==> config.mk <==
export PLATFORM = asap7
export DESIGN_NAME = game_ctrl
export DESIGN_NICKNAME = d
export VERILOG_FILES = /design/src/rtl/tetris_pkg.sv /design/src/rtl/game_lfsr.sv /design/src/rtl/game_ctrl.sv
export SDC_FILE = /design/constraint.sdc
export NUM_CORES = 1
export LEC_CHECK = 0
export BUFFER_PORTS_ARGS = -buffer_cell BUFx2_ASAP7_75t_R
export CORE_ASPECT_RATIO = 0.6
export CORE_MARGIN = 2.5
export CORE_UTILIZATION = 50
export CORNER = TC
export CTS_BUF_LIST = BUFx4_ASAP7_75t_R BUFx8_ASAP7_75t_R
export CTS_CLUSTER_DIAMETER = 30
export CTS_CLUSTER_SIZE = 30
export DETAILED_ROUTE_END_ITERATION = 12
export PLACE_DENSITY = 0.73
export SLEW_MARGIN = 25
export SYNTH_ARGS = -nofsm -noshare
export SYNTH_HDL_FRONTEND = slang
export SYNTH_SLANG_ARGS = --single-unit
==> constraint.sdc <==
# times in ps, capacitances in fF
create_clock -name clk -period 663 [get_ports clk]
set_clock_uncertainty 5 [all_clocks]
set_input_delay 66.3 -clock clk [delete_from_list [all_inputs] [get_ports clk]]
set_output_delay 66.3 -clock clk [all_outputs]
set_load 10 [all_outputs]
==> src/rtl/tetris_pkg.sv <==
// Shared types and constants for the game controller and playfield stages.
package tetris_pkg;

  typedef enum logic [1:0] {
    StIdle,
    StSpawn,
    StPlay,
    StOver
  } game_state_e;

  localparam int unsigned NUM_BLOCKS   = 7;
  localparam int unsigned SCORE_W      = 16;
  localparam int unsigned LEVEL_W      = 4;
  localparam logic [9:0]  RO_NONE      = 10'd0;
  localparam logic [9:0]  RO_CW        = 10'd1;
  localparam logic [15:0] DEFAULT_SEED = 16'hACE1;

  // Fold the raw 3-bit LFSR slice onto the valid piece range (7 -> 0).
  function automatic logic [2:0] piece_index(logic [2:0] raw);
    return (raw >= 3'(NUM_BLOCKS)) ? 3'd0 : raw;
  endfunction

endpackage

==> src/rtl/game_lfsr.sv <==
// Free-running 16-bit Fibonacci LFSR (taps 16,14,13,11) with piece-index mapping.
module game_lfsr
  import tetris_pkg::*;
#(
  parameter logic [15:0] SEED = DEFAULT_SEED
) (
  input  logic       clk,
  input  logic       rst_n,
  output logic [2:0] piece
);

  // An all-zero seed would lock the LFSR up.
  localparam logic [15:0] START = (SEED == 16'd0) ? DEFAULT_SEED : SEED;

  logic [15:0] lfsr_q;
  logic        feedback;

  assign feedback = lfsr_q[15] ^ lfsr_q[13] ^ lfsr_q[12] ^ lfsr_q[10];

  // Advance every cycle regardless of game state.
  always_ff @(posedge clk) begin
    if (!rst_n) lfsr_q <= START;
    else        lfsr_q <= {lfsr_q[14:0], feedback};
  end

  assign piece = piece_index(lfsr_q[2:0]);

endmodule

==> src/rtl/game_ctrl.sv <==
// Game controller: button edges to move strobes, gravity, piece selection,
// score and level. Define GAME_CTRL_LEVEL_EN to enable level-based speed-up.
module game_ctrl
  import tetris_pkg::*;
#(
  parameter int unsigned GRAVITY_TICKS = 25_000_000,
  parameter int unsigned MIN_TICKS     = 1_000_000,
  parameter int unsigned LEVEL_STEP    = 100,
  parameter logic [15:0] LFSR_SEED     = 16'hACE1
) (
  input  logic               clk,
  input  logic               rst_n,
  input  logic               btn_left,
  input  logic               btn_right,
  input  logic               btn_down,
  input  logic               btn_rot,
  input  logic               btn_start,
  input  logic               next_block,
  input  logic               gameover,
  input  logic [9:0]         score_plus,
  output logic               left,
  output logic               right,
  output logic               down,
  output logic [9:0]         ro,
  output logic [9:0]         block_num,
  output logic [SCORE_W-1:0] score,
  output logic [LEVEL_W-1:0] level,
  output logic               playing,
  output logic               over
);

  game_state_e        state_q;
  logic [4:0]         btn_q;
  logic               next_q;
  logic               armed_q;
  logic [4:0]         btn_now;
  logic [4:0]         btn_rise;
  logic               next_rise;
  logic [31:0]        grav_cnt_q;
  logic [31:0]        period;
  logic               grav_wrap;
  logic [2:0]         lfsr_piece;
  logic [SCORE_W:0]   score_sum;
  logic               score_we;
  logic [SCORE_W-1:0] score_new;

  game_lfsr #(
    .SEED (LFSR_SEED)
  ) u_lfsr (
    .clk   (clk),
    .rst_n (rst_n),
    .piece (lfsr_piece)
  );

  assign btn_now = {btn_start, btn_rot, btn_down, btn_right, btn_left};

  // Previous levels sampled every cycle; armed_q masks the first cycle after
  // reset so a button held through reset does not count as a press.
  always_ff @(posedge clk) begin
    if (!rst_n) begin
      btn_q   <= '0;
      next_q  <= 1'b0;
      armed_q <= 1'b0;
    end else begin
      btn_q   <= btn_now;
      next_q  <= next_block;
      armed_q <= 1'b1;
    end
  end

  assign btn_rise  = btn_now & ~btn_q & {5{armed_q}};
  assign next_rise = next_block & ~next_q & armed_q;
  assign grav_wrap = (grav_cnt_q >= period - 32'd1);

  // Score write enable and value shared by the FSM and the level tracker.
  always_comb begin
    score_sum = {1'b0, score} + {{(SCORE_W - 10){1'b0}}, score_plus};
    score_we  = 1'b0;
    score_new = score;
    unique case (state_q)
      StIdle, StOver: begin
        if (btn_rise[4]) begin
          score_we  = 1'b1;
          score_new = '0;
        end
      end
      StPlay: begin
        if (!gameover && next_rise) begin
          score_we  = 1'b1;
          score_new = score_sum[SCORE_W] ? '1 : score_sum[SCORE_W-1:0];
        end
      end
      default: ;
    endcase
  end

`ifdef GAME_CTRL_LEVEL_EN
  logic [LEVEL_W-1:0] level_q;
  logic [31:0]        shifted;

  // Count of LEVEL_STEP thresholds reached, capped at 15.
  function automatic logic [LEVEL_W-1:0] level_of(logic [SCORE_W-1:0] s);
    logic [LEVEL_W-1:0] lvl;
    lvl = '0;
    for (int unsigned k = 1; k <= 15; k++) begin
      if (32'(s) >= k * LEVEL_STEP) lvl = LEVEL_W'(k);
    end
    return lvl;
  endfunction

  // Level only moves when score is written, so both update together.
  always_ff @(posedge clk) begin
    if (!rst_n)        level_q <= '0;
    else if (score_we) level_q <= level_of(score_new);
  end

  // Gravity period halves per level, floored at MIN_TICKS.
  always_comb begin
    shifted = 32'(GRAVITY_TICKS) >> level_q;
    period  = (shifted > 32'(MIN_TICKS)) ? shifted : 32'(MIN_TICKS);
  end

  assign level = level_q;
`else
  // Level parameters have no effect in this build.
  logic unused_level_cfg;
  assign unused_level_cfg = ^{32'(MIN_TICKS), 32'(LEVEL_STEP)};
  assign level            = '0;
  assign period           = 32'(GRAVITY_TICKS);
`endif

  // Main game FSM with registered strobes and status outputs.
  always_ff @(posedge clk) begin
    if (!rst_n) begin
      state_q    <= StIdle;
      left       <= 1'b0;
      right      <= 1'b0;
      down       <= 1'b0;
      ro         <= RO_NONE;
      block_num  <= '0;
      score      <= '0;
      playing    <= 1'b0;
      over       <= 1'b0;
      grav_cnt_q <= '0;
    end else begin
      left  <= 1'b0;
      right <= 1'b0;
      down  <= 1'b0;
      ro    <= RO_NONE;
      if (score_we) score <= score_new;
      unique case (state_q)
        StIdle: begin
          if (btn_rise[4]) state_q <= StSpawn;
        end
        StSpawn: begin
          block_num  <= {7'd0, lfsr_piece};
          grav_cnt_q <= '0;
          if (gameover) begin
            state_q <= StOver;
            over    <= 1'b1;
          end else begin
            state_q <= StPlay;
            playing <= 1'b1;
          end
        end
        StPlay: begin
          if (gameover) begin
            state_q <= StOver;
            playing <= 1'b0;
            over    <= 1'b1;
          end else if (next_rise) begin
            state_q <= StSpawn;
            playing <= 1'b0;
          end else if (btn_rise[2] || grav_wrap) begin
            // Button and gravity drop merge into one pulse.
            down       <= 1'b1;
            grav_cnt_q <= '0;
          end else begin
            grav_cnt_q <= grav_cnt_q + 32'd1;
            if (btn_rise[3])      ro    <= RO_CW;
            else if (btn_rise[0]) left  <= 1'b1;
            else if (btn_rise[1]) right <= 1'b1;
          end
        end
        StOver: begin
          if (btn_rise[4]) begin
            state_q <= StSpawn;
            over    <= 1'b0;
          end
        end
        default: state_q <= StIdle;
      endcase
    end
  end

endmodule

; ---- Word level (Yosys, flattened, before mapping)
; Cells that the tools add are included.
[totals]
register_bits = 91
in_bits = 19
output_inout_bits = 45
word_cells = 87
[op_classes]
addsub = 2
magnitude_cmp = 2
n_eq_ne = 11
mux = 29
bitwise_logic = 11
reduce_logical = 18
[op_table]
columns = op, count
row1 = $mux W32, 3
row2 = $pmux W32 S2, 1
row3 = $mux W16, 3
row4 = $add A32 B1 Y32 const B, 1
row5 = $ge A32 B25 Y1 const B, 1
row6 = $pmux W16 S2, 1
row7 = $add A16 B10 Y17, 1
row8 = $mux W1, 13
row9 = $and A5 B5 Y5, 2
row10 = $ne A2 B2 Y1 const B, 5
row11 = $reduce_and A3 Y1, 3
row12 = $reduce_or A7 Y1, 1
row13 = $mux W2, 3
row14 = $pmux W1 S2, 3
row15 = $pmux W2 S3, 1
row16 = $reduce_bool A2 Y1, 3
row17 = $reduce_or A6 Y1, 1
row18 = $not A5 Y5, 1
row19 = $reduce_or A5 Y1, 1
row20 = $eq A2 B2 Y1 const B, 2
row21 = $ne A2 B1 Y1 const B, 2
row22 = $reduce_and A4 Y1, 1
row23 = $reduce_or A2 Y1, 2
row24 = $reduce_or A4 Y1, 1
row25 = 12 further kinds, 17

; ---- Longest topological paths before layout
; Gate-level depths: netlist (run 1).
[logic_depth]
depth_word = 8
mapped_depth = 10
ltp_nobuf = 10

; ---- By module
; A second synthesis (run 1) with hierarchy kept.
[unflattened]
cells_unflattened = 457
area_unflattened_um2 = 58.335
[modules_own_cells]
columns = module, n_inst, cells_each, area_each_um2, seq_area_each_um2
row1 = game_ctrl, 1, 410, 50.943, 17.204
row2 = game_lfsr, 1, 47, 7.392, 4.666

; ---- Worst setup path before layout (run 1)
; OpenSTA, ideal clock, no wires.
[synth_path]
path_kind = register to register
from = reg score[0]
to = reg score[14]
setup_ps = 6.3
arrival_time_ps = 382.7
t_required_ps = 651.7
path_slack_ps = 269.0
stages_incl_launch_ff = 11
cell_sequence = DFFHQNx1 > INVx1 > NAND2x1 > FAx1 > NOR2x1 > AO221x1 > AO21x1 > AO21x1 > AND2x2 > OR5x1 > AO32x1
[synth_via]
elab_chain_len = 4
[synth_rtl]
columns = item, line_no
row1 = from (decl), game_ctrl.sv:26  ; output logic [SCORE_W-1:0] score,
row2 = from (signal assigned), game_ctrl.sv:150  ; if (score_we) score <= score_new;
row3 = $add A16 B10 Y17, game_ctrl.sv:77  ; score_sum = {1'b0, score} + {{(SCORE_W - 10){1'b0}}, score_plus};
row4 = $mux W16, game_ctrl.sv:90  ; score_new = score_sum[SCORE_W] ? '1 : score_sum[SCORE_W-1:0];
row5 = $mux W16, game_ctrl.sv:88  ; if (!gameover && next_rise) begin
row6 = $pmux W16 S2, game_ctrl.sv:80  ; unique case (state_q)
; No other way between the ends. The select of a mux whose other input is x is not followed.
; A chain may end at the register's enable or synchronous reset.

; ---- Worst setup path in the final report (run 1)
[layout_path]
from = reg state_q[0]
to = reg grav_cnt_q[19]
[layout_via]
elab_chain_len = 3
elab_cells_between_ends = 7
cone_classes = 4 x eq/ne / 1 x mux / 2 x reduce/logical
[layout_rtl]
columns = item, line_no
row1 = from (decl), game_ctrl.sv:32  ; game_state_e state_q;
row2 = from (signal assigned), game_ctrl.sv:135  ; state_q <= StIdle;
row3 = from (signal assigned), game_ctrl.sv:153  ; if (btn_rise[4]) state_q <= StSpawn;
row4 = from (signal assigned), game_ctrl.sv:159  ; state_q <= StOver;
row5 = $eq A2 B2 Y1 / $eq A2 B1 Y1 (equally long branches), game_ctrl.sv:151  ; unique case (state_q)
row6 = $ne A2 B2 Y1 (no source line) / $reduce_bool A2 Y1 (equally long branches), n/a
row7 = $reduce_and A3 Y1 (no source line), n/a
row8 = to (signal assigned), game_ctrl.sv:179  ; grav_cnt_q <= grav_cnt_q + 32'd1;
row9 = to (decl), game_ctrl.sv:39  ; logic [31:0] grav_cnt_q;
; Several ways; a longest one is shown, not always the timed one.

==> results of run 1 <==
[worst paths after layout]
kind / slack (ps) / endpoint / cells past startpoint / start
hold reg to reg: 40 / u_lfsr.lfsr_q[15]$_SDFF_PN1_ / 1 / u_lfsr.lfsr_q[14]$_SDFF_PN0_
hold / removal: 13 / right$_SDFF_PP0_ / 2 / btn_right
setup / recovery: 255 / grav_cnt_q[19]$_SDFFE_PN0P_ / 7 / state_q[0]$_SDFFE_PN0P_
setup reg to reg: 255 / grav_cnt_q[19]$_SDFFE_PN0P_ / 7 / state_q[0]$_SDFFE_PN0P_
[through the flow]
stage                     setup WS, ps  power (mW)  utilization, %  hold slack (ps)  cells
final                              255       0.274            56.7             13.3    535
after global routing               248       0.281            56.7             10.3    535
after CTS                          258       0.275            56.7             11.0    535
after detailed placement           258       0.199            55.3             41.5    519
after global placement             267       0.199            55.3             40.8    519
after floorplan                    269       0.195               -             40.7    453
[placed cells by master, fill, tap and decap left out, drive strengths merged, types with 2 or more instances in the layout]
master	netlist	final
OR2	15	15
AND2	27	27
OAI21	14	14
DFFHQN	75	75
BUF	35	53
NOR2	13	13
OA211	14	14
AO21	20	20
AND4	5	5
MAJ	2	2
XNOR2	18	18
OR5	4	4
OA222	2	2
AND3	27	27
OR4	9	9
OA21	13	13
NAND2	31	31
TIELO	1	20
AOI21	6	6
XOR2	11	11
AO22	2	2
INV	47	53
OR3	26	26
AND5	4	4
AO32	7	7
[layer usage]
layer	global-route usage, %	share of wire (%)	up-vias
M7	0	0	-
M6	0	0	0
M5	1.22	2.5	0
M4	3.60	14	41
M3	8.27	40	204
M2	12.5	43	1938
M1	-	-	1506
[cells by family (layout without fill, tap and decap cells)]
family	count (synthesis)	count (layout)	share of synthesized area, %
AND/OR/NAND/NOR	161	161	26.2
AO/OA/AOI/OAI	83	83	16.7
buffers and inverters	82	106	8.65
flip-flops	75	75	39.2
XOR/XNOR	29	29	8.37
adder cells (fa/ha/maj)	3	3	0.837
other	1	20	0.0784
[area by class of cell]
| class | count | area, sq um | area share [%] |
|---|---|---|---|
| inverters | 47 | 2.08 | 3.46 |
| well taps | 58 | 1.69 | 2.81 |
| clock buffers | 10 | 1.02 | 1.70 |
| flip-flops and latches | 75 | 21.9 | 36.3 |
| tie cells | 20 | 0.875 | 1.45 |
| clock inverters | 6 | 0.496 | 0.823 |
| repair buffers | 43 | 3.13 | 5.21 |
| multi-input cells | 276 | 29.0 | 48.2 |
[critical path: stages (launching register included)]
cell                  delay (ps)
DFFHQNx1_ASAP7_75t_R          82
INVx3_ASAP7_75t_R             20
OR3x2_ASAP7_75t_R             44
OA21x2_ASAP7_75t_R            42
OR5x1_ASAP7_75t_R             65
OR4x1_ASAP7_75t_R             69
XOR2x2_ASAP7_75t_R            46
AND2x2_ASAP7_75t_R            20
[where the power goes]
group	switching, mW	total (mW)	internal (mW)
clock	0.0489	0.0801	0.0312
sequential	0.00434	0.144	0.139
combinational	0.0318	0.0498	0.0180
total	0.0850	0.274	0.189
[state kept, by name, indices dropped and copies added, names as in the netlist]
| name | count |
|---|---|
| armed_q | 1 |
| block_num | 3 |
| btn_q | 5 |
| down | 1 |
| grav_cnt_q | 25 |
| left | 1 |
| next_q | 1 |
| over | 1 |
| playing | 1 |
| right | 1 |
| ro | 1 |
| score | 16 |
| state_q | 2 |
| u_lfsr.lfsr_q | 16 |
==> out/qor.txt, run 1 <==
STA
--------------------------------------------------------------------------------------
Fraction of the cycle the final worst path needs                                 61.6%
Setup repair after global routing missed its margin                              false
Max transition margin                                                            38.4%
Number of pins exceeding their max-slew limit in the final report                    0
Period minus WS final                                                           408 ps
Achievable clock frequency                                                    2450 MHz
Hold Vio Cnt, Final                                                                  0
Setup TNS Final                                                                   0 ps
Number of setup violations in the final report                                       0
Transition time of the tightest slew-check pin                                  197 ps

CLOCK TREE
--------------------------------------------------------------------------------------
# hold bufs at CTS                                                                   0
Maximum buffer depth of the clock tree                                               2
Number of gates resized after cts                                                    0
TritonCTS Buffers                                                                    9
H-tree depth                                                                         3
# Post-CTS Setup Buffers                                                             0
Clock tree root buffer cell                                               BUFx4_ASAP7_75t_R
Count of clock tree sinks                                                           75
CTS tree                                                                         built
Clock latency on the worst-skew pair                                             64 ps
Clk pin slew, worst setup/hold paths                                             25 ps

LAYOUT
--------------------------------------------------------------------------------------
Fraction of layout cells with a size suffix above 1                              35.2%
Total number of nets in the final design                                           492
Syn-to-layout area delta                                                         7.95%
Total non-filler cell area in the finished layout                           60.2 sq um
Filler cell count in the final layout                                              558
Diode count                                                                          0

CRITICAL PATH
--------------------------------------------------------------------------------------
Data arrival time at the worst-slack endpoint                                   455 ps
Worst setup SP type                                                               flop
Type of destination of the critical path                                          flop
Critical path peak fanout                                                           10
Worst Setup Path Type                                                       reg -> reg
Required time of the critical path                                              709 ps

GRT
--------------------------------------------------------------------------------------
Remaining Overflow, GRT                                                              0
Wire length of the first global-routing pass                                   1660 um
Via count of the first global-routing pass                                       3,351
Maximum number of pins on one net before global-route repair                        50
Gr usage total                                                                   5.18%

SYNTHESIS
--------------------------------------------------------------------------------------
Number of distinct standard cells referenced by the synthesized netlist             37
Cell taking the most area after synthesis                                 DFFHQNx1_ASAP7_75t_R
Synthesized instance count                                                         434
Register area share after synthesis                                              39.2%
Cell types occupying the most area after synthesis                        DFFHQNx1_ASAP7_75t_R (39%), XNOR2x2_ASAP7_75t_R (4.9%), NAND2x1_ASAP7_75t_R (4.9%)
Post-Syn Area per Cell                                                     0.129 sq um
Top-area cell type share of the netlist area                                     39.2%
Ys flop type                                                              DFFHQNx1_ASAP7_75t_R
Most repeated cell in the gate-level netlist after synthesis              DFFHQNx1_ASAP7_75t_R
Synth warnings                                                                       1
Post-synth ARST share                                                               0%
Netlist Area Pre-Place                                                      55.8 sq um
Most used standard cells in the synthesized netlist                       DFFHQNx1_ASAP7_75t_R (75), INVx1_ASAP7_75t_R (46), BUFx2_ASAP7_75t_R (32)
Synth Register Bits                                                                 75

OUTCOME
--------------------------------------------------------------------------------------
Result of the run                                                         complete, no violations

DRT
--------------------------------------------------------------------------------------
WL final                                                                       1060 um
DR iter-0 viols                                                                    124
Vias after detailed routing                                                      3,689
Drt first pass iters                                                                 4
Detailed-routing wirelength on M2                                               456 um
Post-DR wirelength/cell                                                        1.99 um
Routed length on M3                                                             427 um
DRC errors left                                                                      0
Wire length on M4                                                               152 um
Detail Route Antenna Nets                                                            0
DR vias/cell                                                                      6.90

DIE
--------------------------------------------------------------------------------------
Core region area                                                             106 sq um
Die Y-Extent                                                                   13.2 um
Boundary pin count                                                                  64
Number of core rows                                                                 29
Die W                                                                          18.6 um
Starting density of the core                                                     52.5%
Area of the die                                                              246 sq um

JOB
--------------------------------------------------------------------------------------
Number of max-cap violations                                                         0

POWER
--------------------------------------------------------------------------------------
Peak VDD IR                                                                    1430 uV
Static Leak                                                                    53.7 nW
Areal power density over the cells                                        4550 nW/um^2

PLACE
--------------------------------------------------------------------------------------
DPL Wire Length                                                                 820 um
Number of port buffers                                                              43
Final GP Congestion                                                              0.551
Placed instance area                                                        58.7 sq um

WORST HOLD PATH
--------------------------------------------------------------------------------------
Class of the most critical hold timing path                                  in -> reg

Power figures use the tool's default switching activity.
==> inputs of run 2 (changes only) <==
--- a/config.mk
+++ b/config.mk
@@ -14,7 +14,7 @@
 export CTS_CLUSTER_DIAMETER = 30
 export CTS_CLUSTER_SIZE = 30
 export DETAILED_ROUTE_END_ITERATION = 12
-export PLACE_DENSITY = 0.73
+export PLACE_DENSITY = 0.75
 export SLEW_MARGIN = 25
 export SYNTH_ARGS = -nofsm -noshare
 export SYNTH_HDL_FRONTEND = slang
==> constraint.sdc (replaced) <==
# times in ps, capacitances in fF
create_clock -name clk -period 370 [get_ports clk]
set_clock_uncertainty 5 [all_clocks]
set_input_delay 37 -clock clk [delete_from_list [all_inputs] [get_ports clk]]
set_output_delay 37 -clock clk [all_outputs]
set_load 10 [all_outputs]
==> run 2 against run 1 <==
  * Wire length rose by 0.56%
  * Fmax rose by 11%
  * Core utilization rose by 1.7 points
  * Critical path depth rose by 3
  * Power rose by 80%
  * Combinational power rose by 98%
  * First-iteration DRC count rose by 12%
  * Critical path type unchanged
  * Largest cell class unchanged
  * Highest routed layer unchanged
==> out/qor.txt, run 2 (same netlist as run 1, synthesis figures left out) <==
CRITICAL PATH
-------------------------------------------------------------------------------------
Startpoint of the lowest-slack register-to-register path                 score[0]$_SDFFE_PN0P_
Buffers plus inverters on the worst setup path                                      1
Sequence of cells on the critical path                                   INVx2, NAND2x1, FAx1, NOR2x1, AO221x1, AO21x1, AO21x1, AND2x2, OR5x1, AO32x1
Longest individual stage delay on the worst path                                63 ps
Type of destination of the critical path                                         flop
Data arrival time at the worst-slack endpoint                                  420 ps
Critical-path cell with the highest stage delay                          DFFHQNx1_ASAP7_75t_R
Required time of the critical path                                             423 ps
Cell repeated most along the worst path                                  AO21x1_ASAP7_75t_R
Critical path peak fanout                                                           6
Worst setup path startpoint                                              score[0]$_SDFFE_PN0P_
Worst Setup Path Type                                                      reg -> reg
Top cell family by delay on the critical path                            compound AO/OA/AOI/OAI gates
Worst setup SP type                                                              flop

STA
-------------------------------------------------------------------------------------
Max transition margin                                                           73.2%
Period minus WS final                                                          367 ps
Achievable clock frequency                                                   2720 MHz
Hold Vio Cnt, Final                                                                 0
Setup repair after global routing missed its margin                              true
Number of setup violations in the final report                                      0
Fraction of the cycle the final worst path needs                                99.3%
Transition time of the tightest slew-check pin                                85.7 ps
Number of pins exceeding their max-slew limit in the final report                   0

DRT
-------------------------------------------------------------------------------------
Detail Route Antenna Nets                                                           0
Drt first pass iters                                                                4
Post-DR wirelength/cell                                                       1.92 um
DRC errors left                                                                     0
Vias after detailed routing                                                     3,803
DR vias/cell                                                                     6.83
DR iter-0 viols                                                                   139
WL final                                                                      1070 um

WORST HOLD PATH
-------------------------------------------------------------------------------------
Class of the most critical hold timing path                                 in -> reg
Startpoint of the most critical hold path                                    btn_down

POWER
-------------------------------------------------------------------------------------
Net switching component of the power                                           154 uW
Combinational share of power                                                    19.9%
Sw Ratio                                                                        31.2%
Sequential share of power                                                       51.8%
Peak VDD IR                                                                   2380 uV
Clock network fraction of total power                                           28.3%
Areal power density over the cells                                       7960 nW/um^2
Internal power                                                                 340 uW
Total power after layout                                                       493 uW
Static Leak                                                                   56.5 nW

CLOCK TREE
-------------------------------------------------------------------------------------
Clk pin slew, worst setup/hold paths                                            25 ps
Clock latency on the worst-skew pair                                            64 ps
Maximum buffer depth of the clock tree                                              2
H-tree depth                                                                        3
Count of clock tree sinks                                                          75
TritonCTS Buffers                                                                   9
CTS tree                                                                        built
Number of gates resized after cts                                                   0
Clock tree root buffer cell                                              BUFx4_ASAP7_75t_R

DIE
-------------------------------------------------------------------------------------
Number of core rows                                                                29
Die W                                                                         18.6 um
Boundary pin count                                                                 64
Area of the die                                                             246 sq um
Starting density of the core                                                    52.5%
Core region area                                                            106 sq um
Die Y-Extent                                                                  13.2 um

GRT
-------------------------------------------------------------------------------------
Gr usage total                                                                  5.31%
Wire length of the first global-routing pass                                  1720 um
Remaining Overflow, GRT                                                             0
Via count of the first global-routing pass                                      3,429
Maximum number of pins on one net before global-route repair                       27

LAYOUT
-------------------------------------------------------------------------------------
Register bank with the most flops                                          grav_cnt_q
Diode count                                                                         0
Commonest cells after routing, fill and taps aside                       DFFHQNx1_ASAP7_75t_R (74), BUFx2_ASAP7_75t_R (53), INVx1_ASAP7_75t_R (45)
Most frequent standard cell in the layout excluding fill and tap cells   DFFHQNx1_ASAP7_75t_R
Storage element area                                                       21.9 sq um
Fraction of layout cells with a size suffix above 1                             38.5%
Syn-to-layout area delta                                                        11.2%
Filler cell count in the final layout                                             554
Multi-input gate area in the final layout                                  29.0 sq um
Total number of nets in the final design                                          515
Top Registers                                                            grav_cnt_q (25), score (16), u_lfsr.lfsr_q (16)
Flip-flop count of the largest register after layout                               25
Total non-filler cell area in the finished layout                          62.0 sq um

OUTCOME
-------------------------------------------------------------------------------------
Result of the run                                                        complete, no violations

PLACE
-------------------------------------------------------------------------------------
DPL Wire Length                                                                832 um
Final GP Congestion                                                             0.560
Number of port buffers                                                             43
Placed instance area                                                       59.7 sq um

JOB
-------------------------------------------------------------------------------------
Number of max-cap violations                                                        0

[run 2: per-stage QoR]
step	instances	worst slack (ps)	hold WS (ps)	TNS [ps]	utilization, %
CTS	554	2.08	1.26	0	58.2
finish	557	2.51	4.53	0	58.4
floorplan	453	-2.22	21.4	-2.22	-
global route	557	-5.56	0.137	-25.2	58.4
global placement	530	17.3	41.0	0	56.2
detailed placement	530	7.55	41.3	0	56.2
[run 2: area by class of cell]
cell class / count / area share, %
well taps: 58 / 2.73
multi-input cells: 276 / 46.8
clock buffers: 9 / 1.48
tie cells: 20 / 1.41
clock inverters: 6 / 0.823
flip-flops and latches: 75 / 35.3
inverters: 47 / 3.39
repair buffers: 66 / 8.06
[run 2: metal layers]
| layer | global-route usage, % | routed length, um | vias up |
|---|---|---|---|
| M1 | - | - | 1551 |
| M2 | 13.4 | 469 | 1992 |
| M3 | 8.27 | 422 | 221 |
| M4 | 3.07 | 141 | 39 |
| M5 | 1.49 | 37 | 0 |
| M6 | 0 | 0 | 0 |
| M7 | 0 | 0 | - |
[run 2: path summary, 6_finish.rpt]
check,slack [ps],end,cells after the start
max,3,score[14]$_SDFFE_PN0P_,10
min,5,btn_q[2]$_SDFF_PN0_,3
max reg2reg,3,score[14]$_SDFFE_PN0P_,10
min reg2reg,40,u_lfsr.lfsr_q[7]$_SDFF_PN1_,1
[run 2: timing repair]
action | in CTS | in global routing
hold endpoints to repair | 8 | 1
setup buffers | 0 | 2
endpoints found under the setup margin | 0 | 5
hold buffers | 9 | 1
[run 2: power groups by stage]
| stage | clock network [mW] | registers [mW] | logic [mW] |
|---|---|---|---|
| after global placement | 0 | 0.265 | 0.0961 |
| after floorplan | 0 | 0.266 | 0.0839 |
| after CTS | 0.142 | 0.255 | 0.0982 |
| after detailed placement | 0 | 0.265 | 0.0963 |
| final | 0.140 | 0.255 | 0.0984 |
| after global routing | 0.149 | 0.256 | 0.103 |
[run 2: worst register-to-register path, stage by stage (launching register included)]
cell and delay [ps]:
DFFHQNx1_ASAP7_75t_R 63, INVx2_ASAP7_75t_R 16, NAND2x1_ASAP7_75t_R 14, FAx1_ASAP7_75t_R 41, NOR2x1_ASAP7_75t_R 18, AO221x1_ASAP7_75t_R 40
AO21x1_ASAP7_75t_R 27, AO21x1_ASAP7_75t_R 26, AND2x2_ASAP7_75t_R 32, OR5x1_ASAP7_75t_R 50, AO32x1_ASAP7_75t_R 31
==> inputs of run 3 (changes only) <==
--- a/config.mk
+++ b/config.mk
@@ -6,15 +6,17 @@
 export NUM_CORES = 1
 export LEC_CHECK = 0
 export BUFFER_PORTS_ARGS = -buffer_cell BUFx2_ASAP7_75t_R
+export CELL_PAD_IN_SITES_DETAIL_PLACEMENT = 1
+export CELL_PAD_IN_SITES_GLOBAL_PLACEMENT = 2
 export CORE_ASPECT_RATIO = 0.6
 export CORE_MARGIN = 2.5
-export CORE_UTILIZATION = 50
+export CORE_UTILIZATION = 35
 export CORNER = TC
 export CTS_BUF_LIST = BUFx4_ASAP7_75t_R BUFx8_ASAP7_75t_R
 export CTS_CLUSTER_DIAMETER = 30
 export CTS_CLUSTER_SIZE = 30
 export DETAILED_ROUTE_END_ITERATION = 12
-export PLACE_DENSITY = 0.75
+export PLACE_DENSITY = 0.9
 export SLEW_MARGIN = 25
 export SYNTH_ARGS = -nofsm -noshare
 export SYNTH_HDL_FRONTEND = slang
==> run 3 against run 2 <==
  * Critical path depth rose by 1
  * Worst hold slack got worse by 1.6 ps
  * Clock power rose by 14%
  * First-iteration DRC count fell by 5.0%
  * Worst setup slack improved by 5.5 ps
  * Combinational power barely moved
  * Sequential share of layout area fell by 0.52 points
  * Non-clock buffer count did not move
  * Via count rose by 2.9%
  * Highest routed layer unchanged
  * Global-route usage fell by 0.64 points
  * Critical path type unchanged
  * Largest power group unchanged
  * Largest cell class unchanged
==> out/qor.txt, run 3 (same netlist as run 1, synthesis figures left out) <==
CRITICAL PATH
-------------------------------------------------------------------------------------
Setup slack of the most critical reg-to-reg path                                 8 ps
Longest individual stage delay on the worst path                                63 ps
Type of destination of the critical path                                         flop
Buffers plus inverters on the worst setup path                                      2
Top cell family by delay on the critical path                            compound AO/OA/AOI/OAI gates
Reg2reg end                                                              score[14]$_SDFFE_PN0P_
Required time of the critical path                                             425 ps
Worst setup SP type                                                              flop
Worst Setup Path Type                                                      reg -> reg
Critical-path cell with the highest stage delay                          DFFHQNx1_ASAP7_75t_R
Startpoint of the lowest-slack register-to-register path                 score[0]$_SDFFE_PN0P_
Sequence of cells on the critical path                                   INVx2, NAND2x2, FAx1, BUFx3, NAND2x1, AO221x1, AO21x1, AO21x2, AND2x4, OR5x1, AO32x1
Data arrival time at the worst-slack endpoint                                  417 ps
Worst reg2reg path depth                                                           11
Critical path peak fanout                                                           3

LAYOUT
-------------------------------------------------------------------------------------
Most frequent standard cell in the layout excluding fill and tap cells   DFFHQNx1_ASAP7_75t_R
Total number of nets in the final design                                          516
Fraction of layout cells with a size suffix above 1                             38.9%
Register bank with the most flops                                          grav_cnt_q
Total non-filler cell area in the finished layout                          62.9 sq um
Commonest cells after routing, fill and taps aside                       DFFHQNx1_ASAP7_75t_R (74), BUFx2_ASAP7_75t_R (53), INVx1_ASAP7_75t_R (45)
Syn-to-layout area delta                                                        12.9%
Top Registers                                                            grav_cnt_q (25), score (16), u_lfsr.lfsr_q (16)
Diode count                                                                         0
Flip-flop count of the largest register after layout                               25

DRT
-------------------------------------------------------------------------------------
Vias after detailed routing                                                     3,914
WL final                                                                      1230 um
Wire length on M4                                                              113 um
DR iter-0 viols                                                                   132
Detail Route Antenna Nets                                                           0
DR vias/cell                                                                     6.85
Detailed-routing wirelength on M2                                              538 um
Post-DR wirelength/cell                                                       2.15 um
Drt first pass iters                                                                4
Routed length on M3                                                            524 um
DRC errors left                                                                     0

POWER
-------------------------------------------------------------------------------------
Peak VDD IR                                                                   2830 uV
Static Leak                                                                   57.6 nW
Areal power density over the cells                                       8140 nW/um^2

GRT
-------------------------------------------------------------------------------------
Gr usage total                                                                  4.67%
Maximum number of pins on one net before global-route repair                       32
Remaining Overflow, GRT                                                             0
Via count of the first global-routing pass                                      3,720
Wire length of the first global-routing pass                                  1900 um

DIE
-------------------------------------------------------------------------------------
Die Y-Extent                                                                  14.8 um
Die W                                                                         21.3 um
Core region area                                                            154 sq um
Area of the die                                                             315 sq um
Number of core rows                                                                35
Starting density of the core                                                    36.3%
Boundary pin count                                                                 64

STA
-------------------------------------------------------------------------------------
Max transition margin                                                           61.7%
Final Hold Slack                                                              2.96 ps
Transition time of the tightest slew-check pin                                 122 ps
Hold Vio Cnt, Final                                                                 0
Fraction of the cycle the final worst path needs                                97.8%
Number of pins exceeding their max-slew limit in the final report                   0
Number of setup violations in the final report                                      0
Period minus WS final                                                          362 ps
Achievable clock frequency                                                   2760 MHz

CLOCK TREE
-------------------------------------------------------------------------------------
Clk pin slew, worst setup/hold paths                                            24 ps
Clock latency on the worst-skew pair                                            64 ps
CTS tree                                                                        built
TritonCTS Buffers                                                                   9
H-tree depth                                                                        3
Count of clock tree sinks                                                          75
Clock tree root buffer cell                                              BUFx4_ASAP7_75t_R
Maximum buffer depth of the clock tree                                              2

JOB
-------------------------------------------------------------------------------------
Number of max-cap violations                                                        0

PLACE
-------------------------------------------------------------------------------------
Number of port buffers                                                             43
Placed instance area                                                       59.9 sq um
DPL Wire Length                                                                947 um
Final GP Congestion                                                             0.550

WORST HOLD PATH
-------------------------------------------------------------------------------------
Startpoint of the most critical hold path                                    btn_left
Terminating pin of the worst hold path                                   left$_SDFF_PP0_
Class of the most critical hold timing path                                 in -> reg
Cells on Worst Hold Path                                                            3

OUTCOME
-------------------------------------------------------------------------------------
Result of the run                                                        complete, no violations

run 3: tightest hold or removal path, stage by stage:
cell	delay (ps)
BUFx2_ASAP7_75t_R	15
BUFx2_ASAP7_75t_R	19
AND3x1_ASAP7_75t_R	15
run 3: worst max-delay path by stage:
stage / startpoint / to / slack [ps] / depth (start not counted)
final: score[0]$_SDFFE_PN0P_ / score[14]$_SDFFE_PN0P_ / 8 / 11
after global routing: score[0]$_SDFFE_PN0P_ / score[2]$_SDFFE_PN0P_ / -2 / 12
after CTS: score[0]$_SDFFE_PN0P_ / score[14]$_SDFFE_PN0P_ / 6 / 10
after detailed placement: score[0]$_SDFFE_PN0P_ / score[4]$_SDFFE_PN0P_ / 7 / 10
after global placement: score[0]$_SDFFE_PN0P_ / score[9]$_SDFFE_PN0P_ / 17 / 10
after floorplan: state_q[0]$_SDFFE_PN0P_ / grav_cnt_q[19]$_SDFFE_PN0P_ / -2 / 9
run 3: through the flow:
stage / power, mW / setup WS [ps] / setup TNS, ps / utilization (%) / std cells
finish: 0.512 / 8.01 / 0 / 41.0 / 571
global route: 0.526 / -1.51 / -3.91 / 41.0 / 571
CTS: 0.515 / 5.68 / 0 / 40.5 / 565
detailed placement: 0.362 / 6.97 / 0 / 39.0 / 540
global placement: 0.360 / 16.9 / 0 / 39.0 / 540
floorplan: 0.350 / -2.22 / -2.22 / - / 453
run 3: layout make-up:
cell class,count,area [sq um]
Clock buffer,11,1.27
Timing Repair Buffer,66,5.06
Fill cell,960,90.7
Tie cell,20,0.875
Tap cell,70,2.04
Inverter,47,2.10
Sequential cell,75,21.9
Clock inverter,5,0.437
Multi-Input combinational cell,277,29.3
run 3: layer usage:
layer	vias up	part of all wire [%]	track usage (%)
M5	0	4.3	1.44
M4	44	9.2	2.14
M6	0	0	0
M2	2119	44	11.1
M1	1557	-	-
M7	-	0	0
M3	194	43	8.21
run 3: what timing repair did:
action                                  in CTS  in global routing
gates resized for setup                      0                  3
hold buffers                                 9                  1
setup buffers                                0                  4
endpoints found under the hold margin        9                  1
endpoints found under the setup margin       0                  5
run 3: power by group:
group          leakage, nW  switching, mW  internal [mW]
Clock                 2.06         0.0901         0.0685
Sequential            16.7        0.00542          0.250
Combinational         38.8         0.0610         0.0373
Total                 57.6          0.157          0.356
